`config.mk`:
```
export PLATFORM = asap7
export DESIGN_NAME = reg_port_arbiter
export DESIGN_NICKNAME = d
export VERILOG_FILES = /design/src/rtl/reg_port_arbiter_pkg.sv /design/src/rtl/reg_port_arbiter_slot.sv /design/src/rtl/reg_port_arbiter.sv
export SDC_FILE = /design/constraint.sdc
export NUM_CORES = 1
export LEC_CHECK = 0
export BUFFER_PORTS_ARGS = -buffer_cell BUFx2_ASAP7_75t_R
export CAP_MARGIN = 25
export CORE_MARGIN = 1.2
export CORE_UTILIZATION = 30
export CORNER = BC
export CTS_CLUSTER_DIAMETER = 50
export DETAILED_ROUTE_END_ITERATION = 10
export MAX_ROUTING_LAYER = M5
export PLACE_DENSITY = 0.55
export SLEW_MARGIN = 20
export SYNTH_ARGS = -nofsm -noshare
export SYNTH_HDL_FRONTEND = slang
export SYNTH_SLANG_ARGS = --single-unit
```
`constraint.sdc`:
```
# times in ps, capacitances in fF
create_clock -name clk -period 230 [get_ports clk]
set_clock_uncertainty 20 [all_clocks]
set_input_delay 57.5 -clock clk [delete_from_list [all_inputs] [get_ports clk]]
set_output_delay 57.5 -clock clk [all_outputs]
set_load 1 [all_outputs]
```
`src/rtl/reg_port_arbiter_pkg.sv`:
```
// reg_arb_pkg: shared types and constants for the register-port arbiter
package reg_arb_pkg;
  typedef enum logic [1:0] {IDLE, RD_WAIT, RD_RESP} arb_state_t;
  typedef enum logic {OWN_HOST, OWN_LOCAL} owner_t;
  localparam int RD_LATENCY_MAX = 4;
  localparam int CNT_W = $clog2(RD_LATENCY_MAX + 1);
endpackage

```
`src/rtl/reg_port_arbiter_slot.sv`:
```
// host_req_slot: 1-entry capture buffer for pulsed host write/read commands
module host_req_slot #(
  parameter int AW = 8,
  parameter int DW = 32
) (
  input  logic          clk,
  input  logic          i_reset,
  input  logic          i_w_en,
  input  logic [AW-1:0] i_w_addr,
  input  logic [DW-1:0] i_w_data,
  input  logic          i_r_en,
  input  logic [AW-1:0] i_r_addr,
  input  logic          i_pop,
  output logic          o_valid,
  output logic          o_we,
  output logic [AW-1:0] o_addr,
  output logic [DW-1:0] o_data,
  output logic          o_drop
);
  logic          valid_q, valid_d, we_q, we_d, drop_q, drop_d, req, take;
  logic [AW-1:0] addr_q, addr_d;
  logic [DW-1:0] data_q, data_d;
  always_comb begin
    req     = i_w_en | i_r_en;
    take    = req & (~valid_q | i_pop);
    valid_d = take | (valid_q & ~i_pop);
    we_d    = take ? i_w_en : we_q;
    addr_d  = take ? (i_w_en ? i_w_addr : i_r_addr) : addr_q;
    data_d  = take ? i_w_data : data_q;
    // a simultaneous read is discarded in favour of the write
    drop_d  = (req & ~take) | (i_w_en & i_r_en);
  end
  always_ff @(posedge clk) begin
    if (i_reset) begin
      valid_q <= 1'b0;
      we_q    <= 1'b0;
      addr_q  <= '0;
      data_q  <= '0;
      drop_q  <= 1'b0;
    end else begin
      valid_q <= valid_d;
      we_q    <= we_d;
      addr_q  <= addr_d;
      data_q  <= data_d;
      drop_q  <= drop_d;
    end
  end
  assign o_valid = valid_q;
  assign o_we    = we_q;
  assign o_addr  = addr_q;
  assign o_data  = data_q;
  assign o_drop  = drop_q;
endmodule

```
`src/rtl/reg_port_arbiter.sv`:
```
// reg_port_arbiter: round-robin sharing of a single-port register file between host and local requesters
module reg_port_arbiter
  import reg_arb_pkg::*;
#(
  parameter int WORD_WIDTH  = 8,
  parameter int VALUE_WORDS = 4,
  parameter int RD_LATENCY  = 1,
  localparam int DW = WORD_WIDTH * VALUE_WORDS
) (
  input  logic                  clk,
  input  logic                  i_reset,
  input  logic                  i_h_w_en,
  input  logic [WORD_WIDTH-1:0] i_h_w_addr,
  input  logic [DW-1:0]         i_h_w_data,
  input  logic                  i_h_r_en,
  input  logic [WORD_WIDTH-1:0] i_h_r_addr,
  output logic [DW-1:0]         o_h_r_data,
  output logic                  o_h_r_dv,
  output logic                  o_h_drop,
  input  logic                  i_l_req,
  input  logic                  i_l_we,
  input  logic [WORD_WIDTH-1:0] i_l_addr,
  input  logic [DW-1:0]         i_l_w_data,
  output logic                  o_l_gnt,
  output logic [DW-1:0]         o_l_r_data,
  output logic                  o_l_r_dv,
  output logic [WORD_WIDTH-1:0] o_rf_addr,
  output logic [DW-1:0]         o_rf_w_data,
  output logic                  o_rf_w_en,
  output logic                  o_rf_r_en,
  input  logic [DW-1:0]         i_rf_r_data
);
  arb_state_t            state_q, state_d;
  owner_t                last_q, last_d;
  logic [CNT_W-1:0]      cnt_q, cnt_d;
  logic [WORD_WIDTH-1:0] rf_addr_q, rf_addr_d, s_addr;
  logic [DW-1:0]         rf_w_data_q, rf_w_data_d, h_r_data_q, h_r_data_d, l_r_data_q, l_r_data_d, s_data;
  logic                  rf_w_en_d, rf_w_en_q, rf_r_en_d, rf_r_en_q;
  logic                  h_r_dv_d, h_r_dv_q, l_r_dv_d, l_r_dv_q;
  logic                  s_valid, s_we, s_drop;
  logic                  idle, gnt_h, gnt_l, gnt, gnt_we, done;
  host_req_slot #(.AW(WORD_WIDTH), .DW(DW)) u_slot (
    .clk      (clk),
    .i_reset  (i_reset),
    .i_w_en   (i_h_w_en),
    .i_w_addr (i_h_w_addr),
    .i_w_data (i_h_w_data),
    .i_r_en   (i_h_r_en),
    .i_r_addr (i_h_r_addr),
    .i_pop    (gnt_h),
    .o_valid  (s_valid),
    .o_we     (s_we),
    .o_addr   (s_addr),
    .o_data   (s_data),
    .o_drop   (s_drop)
  );
  always_ff @(posedge clk) begin
    if (i_reset) begin
      state_q     <= IDLE;
      last_q      <= OWN_LOCAL;
      cnt_q       <= '0;
      rf_addr_q   <= '0;
      rf_w_data_q <= '0;
      rf_w_en_q   <= 1'b0;
      rf_r_en_q   <= 1'b0;
      h_r_data_q  <= '0;
      h_r_dv_q    <= 1'b0;
      l_r_data_q  <= '0;
      l_r_dv_q    <= 1'b0;
    end else begin
      state_q     <= state_d;
      last_q      <= last_d;
      cnt_q       <= cnt_d;
      rf_addr_q   <= rf_addr_d;
      rf_w_data_q <= rf_w_data_d;
      rf_w_en_q   <= rf_w_en_d;
      rf_r_en_q   <= rf_r_en_d;
      h_r_data_q  <= h_r_data_d;
      h_r_dv_q    <= h_r_dv_d;
      l_r_data_q  <= l_r_data_d;
      l_r_dv_q    <= l_r_dv_d;
    end
  end
  // ties go to whichever side was not granted last; last_q also names the read owner
  always_comb begin
    idle   = (state_q == IDLE) & ~i_reset;
    gnt_h  = idle & s_valid & (~i_l_req | (last_q == OWN_LOCAL));
    gnt_l  = idle & i_l_req & (~s_valid | (last_q == OWN_HOST));
    gnt    = gnt_h | gnt_l;
    gnt_we = gnt_h ? s_we : i_l_we;
    done   = (state_q == RD_WAIT) & (cnt_q == CNT_W'(RD_LATENCY));
  end
  always_comb begin
    state_d = (state_q == IDLE)    ? ((gnt & ~gnt_we) ? RD_WAIT : IDLE) :
              (state_q == RD_WAIT) ? (done ? RD_RESP : RD_WAIT) : IDLE;
  end
  always_comb begin
    last_d      = gnt ? (gnt_h ? OWN_HOST : OWN_LOCAL) : last_q;
    cnt_d       = (state_q == RD_WAIT) ? cnt_q + 1'b1 : '0;
    rf_w_en_d   = gnt & gnt_we;
    rf_r_en_d   = gnt & ~gnt_we;
    rf_addr_d   = gnt ? (gnt_h ? s_addr : i_l_addr) : rf_addr_q;
    rf_w_data_d = rf_w_en_d ? (gnt_h ? s_data : i_l_w_data) : rf_w_data_q;
    h_r_dv_d    = done & (last_q == OWN_HOST);
    l_r_dv_d    = done & (last_q == OWN_LOCAL);
    h_r_data_d  = h_r_dv_d ? i_rf_r_data : h_r_data_q;
    l_r_data_d  = l_r_dv_d ? i_rf_r_data : l_r_data_q;
  end
  assign o_l_gnt     = gnt_l;
  assign o_h_drop    = s_drop;
  assign o_h_r_data  = h_r_data_q;
  assign o_h_r_dv    = h_r_dv_q;
  assign o_l_r_data  = l_r_data_q;
  assign o_l_r_dv    = l_r_dv_q;
  assign o_rf_addr   = rf_addr_q;
  assign o_rf_w_data = rf_w_data_q;
  assign o_rf_w_en   = rf_w_en_q;
  assign o_rf_r_en   = rf_r_en_q;
endmodule

```
== Word level (Yosys, flattened, before mapping) ==
Cells that the tools add are included.

* Register bits: 157
* Output and inout port bits: 110
* Word-level logic and storage cells: 59

* Add/subtract/negate cells: 1
* Equality and inequality tests: 2
* Multiplexer cells: 9
* Bitwise gates (word level): 29
* Reduce and logical (&&, ||, !) cells: 2

{| class="wikitable"
|+ Operator list
! operator !! count
|-
| $mux W32 || 1
|-
| $mux W8 || 2
|-
| $and A1 B1 Y1 || 14
|-
| $not A1 Y1 || 8
|-
| $or A1 B1 Y1 || 7
|-
| $mux W2 || 3
|-
| $add A3 B1 Y3 const B || 1
|-
| $eq A3 B1 Y1 const B || 1
|-
| $mux W1 || 3
|-
| $eq A2 B1 Y1 const B || 1
|-
| $logic_not A2 Y1 || 1
|-
| $reduce_or A2 Y1 || 1
|}

== Longest topological paths before layout ==
Gate-level depths: netlist of run 1.

* Depth after elaboration: 9
* Gate-level depth with buffers: 7
* Gate-level depth less buffers: 4

== By module ==
A second synthesis of run 1 with hierarchy kept.

* Cell total of the unflattened synthesis: 831
* Area total of the unflattened synthesis: 109.408 sq um

{| class="wikitable"
|+ By module, submodules not included
! module !! times used !! cells each !! area each (sq um)
|-
| reg_port_arbiter || 1 || 624 || 83.106
|-
| host_req_slot || 1 || 207 || 26.302
|}

== Worst setup path after synthesis of run 1 ==
No wires, ideal clock.

* Path kind: in2reg
* Start point: in i_reset
* End point: reg rf_w_data_q[22], in the netlist o_rf_w_data[22]
* Setup time: 15.2 ps
* Arrival: 186.2 ps
* Required time: 194.8 ps
* Slack: 8.6 ps
* Stages: 6
* Path buffers: 2
* Path through: BUFx6f > INVx1 > OA211x2 > NAND2x1 > BUFx3 > OA211x2

* Cells in the longest elaborated chain, start to end: 6
* Elaborated cells between the ends (all ways): 10

{| class="wikitable"
|+ Ends and longest elaborated chain
! what !! RTL line !! text
|-
| from (decl) || reg_port_arbiter.sv:11 || <nowiki>input logic i_reset,</nowiki>
|-
| $not A1 Y1 || reg_port_arbiter.sv:86 || <nowiki>idle = (state_q == IDLE) & ~i_reset;</nowiki>
|-
| $and A1 B1 Y1 || reg_port_arbiter.sv:86 ||
|-
| $and A1 B1 Y1, on equally long branches (2 in a row) || reg_port_arbiter.sv:87, reg_port_arbiter.sv:88 ||
|-
| $or A1 B1 Y1 or $mux W1 (tied branches) || reg_port_arbiter.sv:89, reg_port_arbiter.sv:90 ||
|-
| $and A1 B1 Y1 || reg_port_arbiter.sv:100 || <nowiki>rf_w_en_d = gnt & gnt_we;</nowiki>
|-
| to (signal assigned) || reg_port_arbiter.sv:75 || <nowiki>rf_w_data_q <= rf_w_data_d;</nowiki>
|-
| to (decl) || reg_port_arbiter.sv:37 || <nowiki>logic [DW-1:0] rf_w_data_q, rf_w_data_d, h_r_data_q, h_r_data_d, l_r_data_q, l_r_data_d, s_data;</nowiki>
|}

Parallel ways exist; a longest one is shown, timed or not.
A chain may end at the register's enable or synchronous reset.

== Worst setup path after layout of run 1 ==
* Start point: reg state_q[1]
* End point: out o_l_gnt

* Cells in the longest elaborated chain, start to end: 4

{| class="wikitable"
|+ Ends and longest elaborated chain
! what !! RTL line !! text
|-
| from (decl) || reg_port_arbiter.sv:33 || <nowiki>arb_state_t state_q, state_d;</nowiki>
|-
| from (signal assigned) || reg_port_arbiter.sv:71 || <nowiki>state_q <= state_d;</nowiki>
|-
| $logic_not A2 Y1 || reg_port_arbiter.sv:86 ||
|-
| $and A1 B1 Y1 || reg_port_arbiter.sv:86 ||
|-
| $and A1 B1 Y1 (2 in a row) || reg_port_arbiter.sv:88 || <nowiki>gnt_l = idle & i_l_req & (~s_valid | (last_q == OWN_HOST));</nowiki>
|-
| to (decl) || reg_port_arbiter.sv:24 || <nowiki>output logic o_l_gnt,</nowiki>
|}

Every way passes these cells.

==> flow_summary_export.csv, run 1 <==
group,metric,value,unit
logic_synthesis,synth.area.top_cells,"DFFHQNx1 44%, OA211x2 16%, INVx1 8.6%, AO21x1 6.4%, OR3x1 6.4%",
power_and_ir_drop,switchingPower,702.6,µW
critical_path,worst-setup-path-type,"flop to primary output",
logic_synthesis,ys_seq_elements,157,
critical_path,endpoint_kind,"primary output",
logic_synthesis,synth_fp_nets,970,
min_path,holdCritStartpoint,"i_l_w_data[22]",
cts,cts-buffers-inserted,17,
power_and_ir_drop,pwr-share-clk,0.382,
power_and_ir_drop,vdd_ir_drop_max,5.606,mV
power_and_ir_drop,p_leak,85.99,nW
floorplan,die-height,20.97,µm
logic_synthesis,synth_cell_types,24,
critical_path,rrSetupSlack,11,ps
cts,path_clk_slew,13,ps
global_routing,use_m4,0.03314,
detailed_routing,drt-m2-wl,1191,µm
cts,cts_tree,"built",
timing,worst_pin_slew,113.4,ps
floorplan,die_w,20.97,µm
timing,min_period,242.5,ps
timing,final_max_slew_viol_count,0,
global_routing,grtUsagem2,0.1880,
global_routing,grt_util_m3,0.1437,
logic_synthesis,synth_top_area_frac,0.4428,
detailed_routing,totalWireLength,2908,µm
floorplan,dieArea,439.5,µm²
logic_synthesis,yosysWarnings,1,
run_status,outcome,"finished with violations",
power_and_ir_drop,combPwrFrac,0.190,
floorplan,start_util,0.3041,
critical_path,startpoint_type,"flop",
logic_synthesis,synth_cells,844,
run,max-cap-violations,0,
global_routing,grt_pass1_vias,7988,
floorplan,core_region_area,340.1,µm²
detailed_routing,routed_via_density,6.872,
floorplan,io_pins,236,
timing,hold_violations,0,
global_routing,grt.total_usage,0.1026,
power_and_ir_drop,power.density,20380,nW/µm²
final_layout,final_core_util,0.3882,
detailed_routing,routed-wl-m3,1269,µm
timing,max_freq,4124,MHz
power_and_ir_drop,switching_share,0.2611,
critical_path,r2r_end,"o_rf_addr[4]",
timing,fin_tns_setup,-12.47,ps
final_layout,areaGrowthSynthToFinish,27.67,%
global_routing,grt_max_degree,144,
placement,portBuffers,235,
detailed_routing,num_vias,8624,
critical_path,critPathRequiredTime,153,ps
detailed_routing,wl_per_cell,2.317,µm
logic_synthesis,yosys.area.top_type,"DFFHQNx1",
min_path,whs_endpoint,"o_rf_w_data[22]",
critical_path,reg2reg_depth,6,
detailed_routing,route.detailed.drc,0,
critical_path,arrival,165,ps
floorplan,rows,68,
run_status,violations,"setup timing",
timing,rsz0062_at_grt,"yes",
timing,setup_slack,-12.47,ps
cts,cts.path.max_buffers,2,
timing,finalSetupViolations,1,
global_routing,grt_pass1_wl,4367,µm
logic_synthesis,syn_area,103.4,µm²
detailed_routing,final_antenna_net_count,0,
critical_path,crit_fanout,2,
min_path,min_path_type,"primary input to flop",
cts,clock-root-buffer,"BUFx4",
cts,h-tree-depth,4,
detailed_routing,drtPass1Iterations,5,
final_layout,nNetsFinal,1233,
placement,gp_congestion,0.5909,
final_layout,diodes,0,
global_routing,grt-busiest-layer,"M2",
detailed_routing,route.m4.wl,339,µm
detailed_routing,drtIter0Drc,184,
cts,worstSkewPairLatency,64,ps
global_routing,grt.overflow.total,0,
min_path,min_path_cells,4,
final_layout,num-fill-cells,1699,
cts,clock_sinks,157,
power_and_ir_drop,power.internal,1.988,mW
logic_synthesis,synth-seq-area-share,0.4428,
final_layout,drive_above_1_share,0.4656,
critical_path,reg2reg_from,"last_q",
logic_synthesis,avgSynthCellArea,0.1225,µm²
placement,hpwl,1985,µm
power_and_ir_drop,seqPwrFrac,0.428,
timing,relSlewSlack,0.6456,
critical_path,crit_start,"state_q[1]",
timing,period_share,1.054,
flip-flops by register name, indices dropped and copies added, names as in the netlist, 2 cells and up:
signal	cells
o_rf_w_data	32
o_rf_addr	8
u_slot.o_data	32
cnt_q	3
u_slot.o_addr	8
o_l_r_data	32
o_h_r_data	32
state_q	2
layout make-up:
cell class | instances | area, µm² | share of cell area
Inverter | 203 | 8.894 | 0.06737
Clock inverter | 6 | 0.7144 | 0.005412
Clock buffer | 25 | 4.928 | 0.03733
Multi-Input combinational cell | 408 | 42.59 | 0.3226
Tap cell | 136 | 3.966 | 0.03004
Timing Repair Buffer | 320 | 25.12 | 0.1903
Sequential cell | 157 | 45.80 | 0.3469
critical path, cell delays in order (launching register included):
cell and delay [ps]:
DFFHQNx2 46, NAND2x2 8, OR3x1 26, INVx1 8
BUFx3 13
synth_stat cells:
cell type and number:
INVx1 203, DFFHQNx1 157, OA211x2 138, AO21x1 76, OR3x1 76, BUFx2 58
OAI21x1 33, OR4x1 33, AND2x2 13, NOR2x1 12, BUFx3 11, OA222x2 8
BUFx6f 7, AND3x1 4, OA21x2 4, NAND2x1 3, AND4x1 1, AND5x1 1
AOI211x1 1, MAJx2 1, NOR3x2 1, OA31x2 1, OR5x1 1, XOR2x2 1
cells by family (layout without fill, tap and decap cells):
kind of cell | Yosys count | in the layout | synth area share
flops | 157 | 157 | 0.4428
compound gates | 261 | 261 | 0.2785
buf+inv | 279 | 554 | 0.1459
fa+ha+maj | 1 | 1 | 0.001269
xor+xnor | 1 | 1 | 0.001551
simple gates | 145 | 145 | 0.1300
worst max-delay path by stage:
stage	slack, ps	to
after global routing	-21	o_l_gnt
after global placement	-2	o_rf_w_data[8]
after CTS	-25	o_l_gnt
final	-12	o_l_gnt
after floorplan	9	o_rf_w_data[22]
after detailed placement	-3	o_rf_w_data[10]
metal layers:
| metal | up-vias | share of wire |
|---|---|---|
| M5 | 0 | 0.037 |
| M2 | 4583 | 0.41 |
| M7 | - | 0 |
| M1 | 3369 | - |
| M3 | 564 | 0.44 |
| M6 | 0 | 0 |
| M4 | 108 | 0.12 |
power by group through the flow:
stage | clock network [mW] | registers, mW | logic [mW]
global placement | 0 | 1.18 | 0.488
finish | 1.03 | 1.15 | 0.511
global route | 1.07 | 1.15 | 0.536
floorplan | 0 | 1.18 | 0.357
detailed placement | 0 | 1.18 | 0.488
CTS | 1.04 | 1.15 | 0.516
timing repair:
item,4_1_cts,5_1_grt
setup buffers,7,0
endpoints found under the hold margin,42,1
gates resized for setup,3,0
hold buffers,42,1
endpoints found under the setup margin,1,1
pin swaps,3,1
stage by stage:
step	setup WS (ps)	std cells	hold slack, ps	power, mW	area [µm²]
3_3_place_gp	-2.367	1176	23.19	1.671	122.7
2_1_floorplan	8.563	844	20.19	1.539	103.4
4_1_cts	-24.79	1256	0.003580	2.707	132.1
5_1_grt	-21.48	1255	2.732	2.763	132.0
3_5_place_dp	-2.503	1176	21.74	1.672	122.7
6_report	-12.47	1255	5.926	2.691	132.0
placed cells by master (no fill, tap or decap), drive strengths merged, types with 3 or more instances in the layout:
cell / count
AND2: 13
AND3: 4
AO21: 76
BUF: 345
DFFHQN: 157
INV: 208
NAND2: 3
NOR2: 12
OA21: 4
OA211: 138
OA222: 8
OAI21: 33
OR3: 76
OR4: 33
(Power assumes the default switching activity.)
==> run 2, diff against run 1 <==
ABC_AREA = 1   (was default)
==> flow_summary_export.csv, run 2 <==
group,metric,value,unit
floorplan,die_w,21.89,µm
power_and_ir_drop,vdd_ir_drop_max,5.547,mV
logic_synthesis,syn_area,114.0,µm²
cts,path_clk_slew,13,ps
placement,dpl-instance-area,135.6,µm²
global_routing,grt_pass1_vias,8175,
logic_synthesis,synth.most_common_cell,"DFFHQNx1",
critical_path,arrival,167,ps
power_and_ir_drop,power.internal,2.048,mW
floorplan,io_pins,236,
logic_synthesis,synth_cells,900,
run_status,violations,"setup timing",
timing,period_share,1.062,
detailed_routing,drtPass1Iterations,3,
power_and_ir_drop,pwr-share-clk,0.388,
logic_synthesis,yosysWarnings,1,
placement,hpwl,2037,µm
cts,cts-buffers-inserted,17,
cts,cts_tree,"built",
critical_path,endpoint_kind,"primary output",
final_layout,final_common_cell,"BUFx2",
timing,worst_pin_slew,107.7,ps
final_layout,areaGrowthSynthToFinish,34.13,%
detailed_routing,final_antenna_net_count,0,
critical_path,cpLargestDelayFamily,"simple AND/OR/NAND/NOR gates",
logic_synthesis,synth.area.top_cells,"DFFHQNx1 40%, OAI21x1 14%, NOR2x1 8.0%, NAND2x1 6.2%, AND2x2 5.9%",
power_and_ir_drop,combPwrFrac,0.206,
global_routing,grt_max_degree,41,
floorplan,rows,71,
logic_synthesis,ys_top_cells_by_count,"157 x DFFHQNx1, 132 x OAI21x1, 127 x INVx1",
power_and_ir_drop,power.density,18340,nW/µm²
final_layout,drive_above_1_share,0.4538,
floorplan,core_region_area,372.7,µm²
critical_path,slowest_delay,42,ps
floorplan,dieArea,479.3,µm²
power_and_ir_drop,switchingPower,757.3,µW
detailed_routing,drtIter0Drc,91,
floorplan,start_util,0.3059,
timing,final_max_slew_viol_count,0,
timing,min_period,244.3,ps
final_layout,final_cell_mix,"380 x BUFx2, 157 x DFFHQNx1, 132 x OAI21x1, 127 x INVx1, 104 x NOR2x1",
critical_path,critPathRequiredTime,153,ps
logic_synthesis,synth-seq-area-share,0.4016,
critical_path,worst-setup-path-type,"flop to primary output",
timing,rsz0062_at_grt,"yes",
final_layout,finalInstanceArea,152.9,µm²
power_and_ir_drop,switching_share,0.2700,
timing,fin_tns_setup,-14.32,ps
timing,setup_slack,-14.32,ps
logic_synthesis,ys.flop_type,"DFFHQNx1",
cts,clock_sinks,157,
power_and_ir_drop,p_leak,95.75,nW
critical_path,cp_num_buf_inv,1,
final_layout,final_core_util,0.4103,
placement,portBuffers,235,
cts,cts.path.max_buffers,2,
critical_path,cpMaxStageDelayCell,"DFFHQNx1",
timing,hold_violations,0,
run_status,outcome,"finished with violations",
timing,finalSetupViolations,1,
final_layout,diodes,0,
global_routing,grt.overflow.total,0,
global_routing,grt.total_usage,0.08992,
detailed_routing,num_vias,8383,
detailed_routing,wl_per_cell,1.858,µm
min_path,min_path_type,"primary input to flop",
detailed_routing,routed_via_density,5.777,
cts,clock-root-buffer,"BUFx4",
logic_synthesis,synth_top_area_frac,0.4016,
cts,h-tree-depth,4,
floorplan,die-height,21.89,µm
placement,gp_congestion,0.5458,
cts,worstSkewPairLatency,64,ps
detailed_routing,route.detailed.drc,0,
power_and_ir_drop,seqPwrFrac,0.407,
critical_path,startpoint_type,"flop",
global_routing,grt_pass1_wl,4237,µm
run,max-cap-violations,0,
logic_synthesis,synth_cell_types,23,
critical_path,crit_fanout,4,
detailed_routing,totalWireLength,2696,µm
logic_synthesis,yosys.area.top_type,"DFFHQNx1",
power_and_ir_drop,finalPower,2.805,mW
critical_path,cp_cell_sequence,"NAND2x1, NOR2x2, AND2x4, BUFx6f",
logic_synthesis,avgSynthCellArea,0.1267,µm²
logic_synthesis,ys_seq_elements,157,
logic_synthesis,ys_async_sr_fraction,0,
timing,relSlewSlack,0.6633,
timing,max_freq,4093,MHz
logic_synthesis,synth_fp_nets,1026,
final_layout,nNetsFinal,1424,
==> run 2: path summary, 6_finish.rpt <==
check,from,to,slack (ps),cells past startpoint
setup / recovery,state_q[0],o_l_gnt,-14,4
hold / removal,i_h_r_addr[2],u_slot.o_addr[2],3,4
hold reg to reg,cnt_q[2],cnt_q[2],21,1
setup reg to reg,state_q[0],o_rf_w_data[7],12,9
==> run 2: cell families after synthesis <==
group	Yosys count	share of synthesized area
buffers and inverters	188	0.09745
AOI/OAI and AO/OA	247	0.2417
and+or+nand+nor	308	0.2592
DFF	157	0.4016
==> run 2: layout make-up <==
type,instances,area [µm²]
fillers,1936,219.8
multi-input cells,555,57.34
flip-flops and latches,157,45.78
repair buffers,438,34.12
inverters,129,5.715
clock buffers,25,5.380
well taps,142,4.141
clock inverters,5,0.4374
==> run 2: through the flow <==
| step | hold WS, ps | std cells | worst slack (ps) |
|---|---|---|---|
| 2_1_floorplan | 19.56 | 900 | 9.879 |
| 3_3_place_gp | 20.41 | 1267 | -7.564 |
| 3_5_place_dp | 20.96 | 1267 | -7.610 |
| 4_1_cts | 0.02327 | 1439 | -17.68 |
| 5_1_grt | 0.04934 | 1451 | -23.93 |
| 6_report | 3.169 | 1451 | -14.32 |
==> run 2: worst min-delay path, stage by stage <==
cell	delay (ps)
BUFx2	10
AO21x1	14
NAND2x1	9
AOI21x1	7
==> run 2: per-layer routing <==
metal  share of wire  track usage  vias to the layer above  routed length [µm]
M1                 -            -                     3580                   -
M2              0.44       0.1606                     4311                1182
M3              0.45       0.1297                      366                1213
M4             0.067      0.02635                      126                 181
M5             0.044      0.02241                        0                 119
M6                 0            -                        0                   0
M7                 0            -                        -                   0
==> run 2: what timing repair did <==
item,4_1_cts,5_1_grt
setup buffers,6,3
pin swaps,2,0
endpoints found under the hold margin,107,15
hold buffers,137,9
setup endpoints to repair,1,22
resized for setup,3,0
==> run 2: power groups by stage <==
stage	registers (mW)	logic (mW)	clock network [mW]
6_report	1.14	0.577	1.09
5_1_grt	1.14	0.609	1.14
4_1_cts	1.14	0.577	1.11
3_5_place_dp	1.17	0.519	0
3_3_place_gp	1.17	0.518	0
2_1_floorplan	1.17	0.368	0
==> run 3, diff against run 2 <==
PLACE_DENSITY = 0.54   (was 0.55)
SYNTH_HIERARCHICAL = 1   (was default)
SYNTH_MINIMUM_KEEP_SIZE = 0   (was default)
==> flow_summary_export.csv, run 3 <==
group,metric,value,unit
run_status,outcome,"finished with violations",
run_status,violations,"setup timing",
critical_path,cpMaxStageDelayCell,"DFFHQNx2",
floorplan,core_region_area,392.7,µm²
logic_synthesis,synth_fp_nets,1132,
final_layout,areaGrowthSynthToFinish,33.16,%
logic_synthesis,yosys.area.top_type,"DFFHQNx1",
critical_path,cp_num_buf_inv,1,
final_layout,final_common_cell,"BUFx2",
logic_synthesis,ys_async_sr_fraction,0,
logic_synthesis,ys.flop_type,"DFFHQNx1",
cts,h-tree-depth,4,
critical_path,arrival,161,ps
final_layout,diodes,0,
floorplan,dieArea,502.2,µm²
critical_path,endpoint_kind,"primary output",
global_routing,grt.overflow.total,0,
run,max-cap-violations,0,
timing,rsz0062_at_grt,"yes",
cts,cts.path.max_buffers,2,
logic_synthesis,ys_top_cells_by_count,"201 x INVx1, 157 x DFFHQNx1, 141 x NAND2x1",
detailed_routing,route.m4.wl,191,µm
critical_path,cpLargestDelayFamily,"flip-flops",
final_layout,final_core_util,0.4072,
timing,hold_violations,0,
logic_synthesis,syn_area,120.1,µm²
logic_synthesis,avgSynthCellArea,0.1194,µm²
timing,final_max_slew_viol_count,0,
floorplan,die_w,22.41,µm
detailed_routing,drt-m2-wl,1196,µm
timing,max_freq,4194,MHz
timing,setup_slack,-8.464,ps
logic_synthesis,synth_compound_area_frac,0.2785,
floorplan,rows,73,
placement,hpwl,2208,µm
detailed_routing,totalWireLength,2953,µm
min_path,min_path_type,"primary input to flop",
critical_path,crit_start,"state_q[0]",
critical_path,crit_fanout,2,
power_and_ir_drop,p_leak,101.0,nW
logic_synthesis,synth_xor_area_frac,0,
cts,path_clk_slew,13,ps
global_routing,grt_pass1_wl,4560,µm
power_and_ir_drop,vdd_ir_drop_max,9.907,mV
floorplan,io_pins,236,
final_layout,nNetsFinal,1518,
detailed_routing,wl_per_cell,1.906,µm
logic_synthesis,synth.area.top_cells,"DFFHQNx1 38%, OAI21x1 12%, AOI21x1 11%, NAND2x1 10%, INVx1 7.3%",
detailed_routing,drtPass1Iterations,3,
logic_synthesis,synth.most_common_cell,"INVx1",
final_layout,num-fill-cells,2068,
cts,clock-root-buffer,"BUFx4",
logic_synthesis,synth_cell_types,21,
logic_synthesis,synth_cells,1006,
detailed_routing,drtIter0Drc,93,
critical_path,critPathRequiredTime,153,ps
critical_path,startpoint_type,"flop",
logic_synthesis,synth_top_area_frac,0.3812,
power_and_ir_drop,power.density,19110,nW/µm²
global_routing,grt_pass1_vias,8608,
final_layout,final_cell_mix,"375 x BUFx2, 200 x INVx1, 155 x DFFHQNx1, 136 x NAND2x1, 119 x OAI21x1",
cts,cts-buffers-inserted,17,
placement,portBuffers,235,
logic_synthesis,ys_seq_elements,157,
detailed_routing,routed-wl-m3,1436,µm
final_layout,drive_above_1_share,0.3678,
critical_path,cp_cell_sequence,"NAND2x2, NOR2x2, AND2x4, BUFx6f",
logic_synthesis,synth_adder_area_share,0,
critical_path,slowest_delay,46,ps
detailed_routing,routed_via_density,5.813,
timing,fin_tns_setup,-8.766,ps
logic_synthesis,yosys.area_share.simple,0.2192,
logic_synthesis,yosysWarnings,33,
timing,finalSetupViolations,2,
logic_synthesis,synth-seq-area-share,0.3812,
floorplan,die-height,22.41,µm
global_routing,grt.total_usage,0.09281,
cts,worstSkewPairLatency,64,ps
placement,gp_congestion,0.5629,
cts,cts_tree,"built",
detailed_routing,route.detailed.drc,0,
timing,worst_pin_slew,179.9,ps
critical_path,reg2reg_from,"last_q",
detailed_routing,final_antenna_net_count,0,
placement,dp_cells,1364,
min_path,holdCritStartpoint,"i_l_w_data[10]",
timing,relSlewSlack,0.4379,
floorplan,start_util,0.3058,
global_routing,grt_max_degree,43,
timing,min_period,238.5,ps
cts,clock_sinks,157,
logic_synthesis,synth_comb_area_leader,"compound AO/OA/AOI/OAI gates",
final_layout,stdcell_count,1549,
timing,period_share,1.037,
detailed_routing,num_vias,9004,
critical_path,worst-setup-path-type,"flop to primary output",
## run 3: area by class of cell
type                       instances  area (µm²)  share of cell area
multi-input combinational        581       60.32              0.3771
sequential                       157       45.81              0.2864
timing repair buffer             432       34.20              0.2139
inverter                         203       9.025             0.05643
clock buffer                      26       5.963             0.03728
tap                              146       4.257             0.02662
clock inverter                     4      0.3645            0.002279
## run 3: logic make-up (layout without fill, tap and decap cells)
kind of cell | after synthesis | count (layout)
DFF | 157 | 157
and+or+nand+nor | 276 | 276
buffers and inverters | 268 | 665
AOI/OAI and AO/OA | 305 | 305
## run 3: power breakdown
part / switching, mW / internal [mW]
clock network: 0.424 / 0.751
logic: 0.429 / 0.296
registers: 0.0254 / 1.13
## run 3: stage by stage
stage	hold WS, ps	setup WS, ps	power, mW	instance area (µm²)
final	3.759	-8.464	3.056	159.9
after detailed placement	21.50	-3.715	1.838	141.3
after global routing	0.1861	-15.74	3.151	159.9
after CTS	0.02094	-13.10	3.062	157.7
after floorplan	19.56	-6.455	1.678	120.7
after global placement	20.83	-2.338	1.838	141.3
## run 3: worst min-delay path: cells and delay by family
kind                   cells  cell delay (ps)
AOI/OAI and AO/OA          1                6
buffers and inverters      1               11
and+or+nand+nor            3               24
## run 3: routing by layer
layer | vias up | part of all wire | GRT usage
M1 | 3846 | - | -
M2 | 4646 | 0.41 | 0.1574
M3 | 378 | 0.49 | 0.1423
M4 | 134 | 0.065 | 0.02590
M5 | 0 | 0.044 | 0.02256
M6 | 0 | 0 | -
M7 | - | 0 | -
## run 3: path summary, 6_finish.rpt
kind	endpoint	slack [ps]	cells past startpoint
min reg2reg	cnt_q[2]	21	1
max	o_l_gnt	-8	4
max reg2reg	o_h_r_data[23]	-0.3	6
min	o_rf_w_data[10]	4	5
## run 3: what timing repair did
item,CTS,global route
gates cloned,0,3
endpoints found under the setup margin,1,25
setup buffers,5,9
pin swaps,2,5
resized for setup,4,18
hold endpoints to repair,117,9
hold buffers,132,7
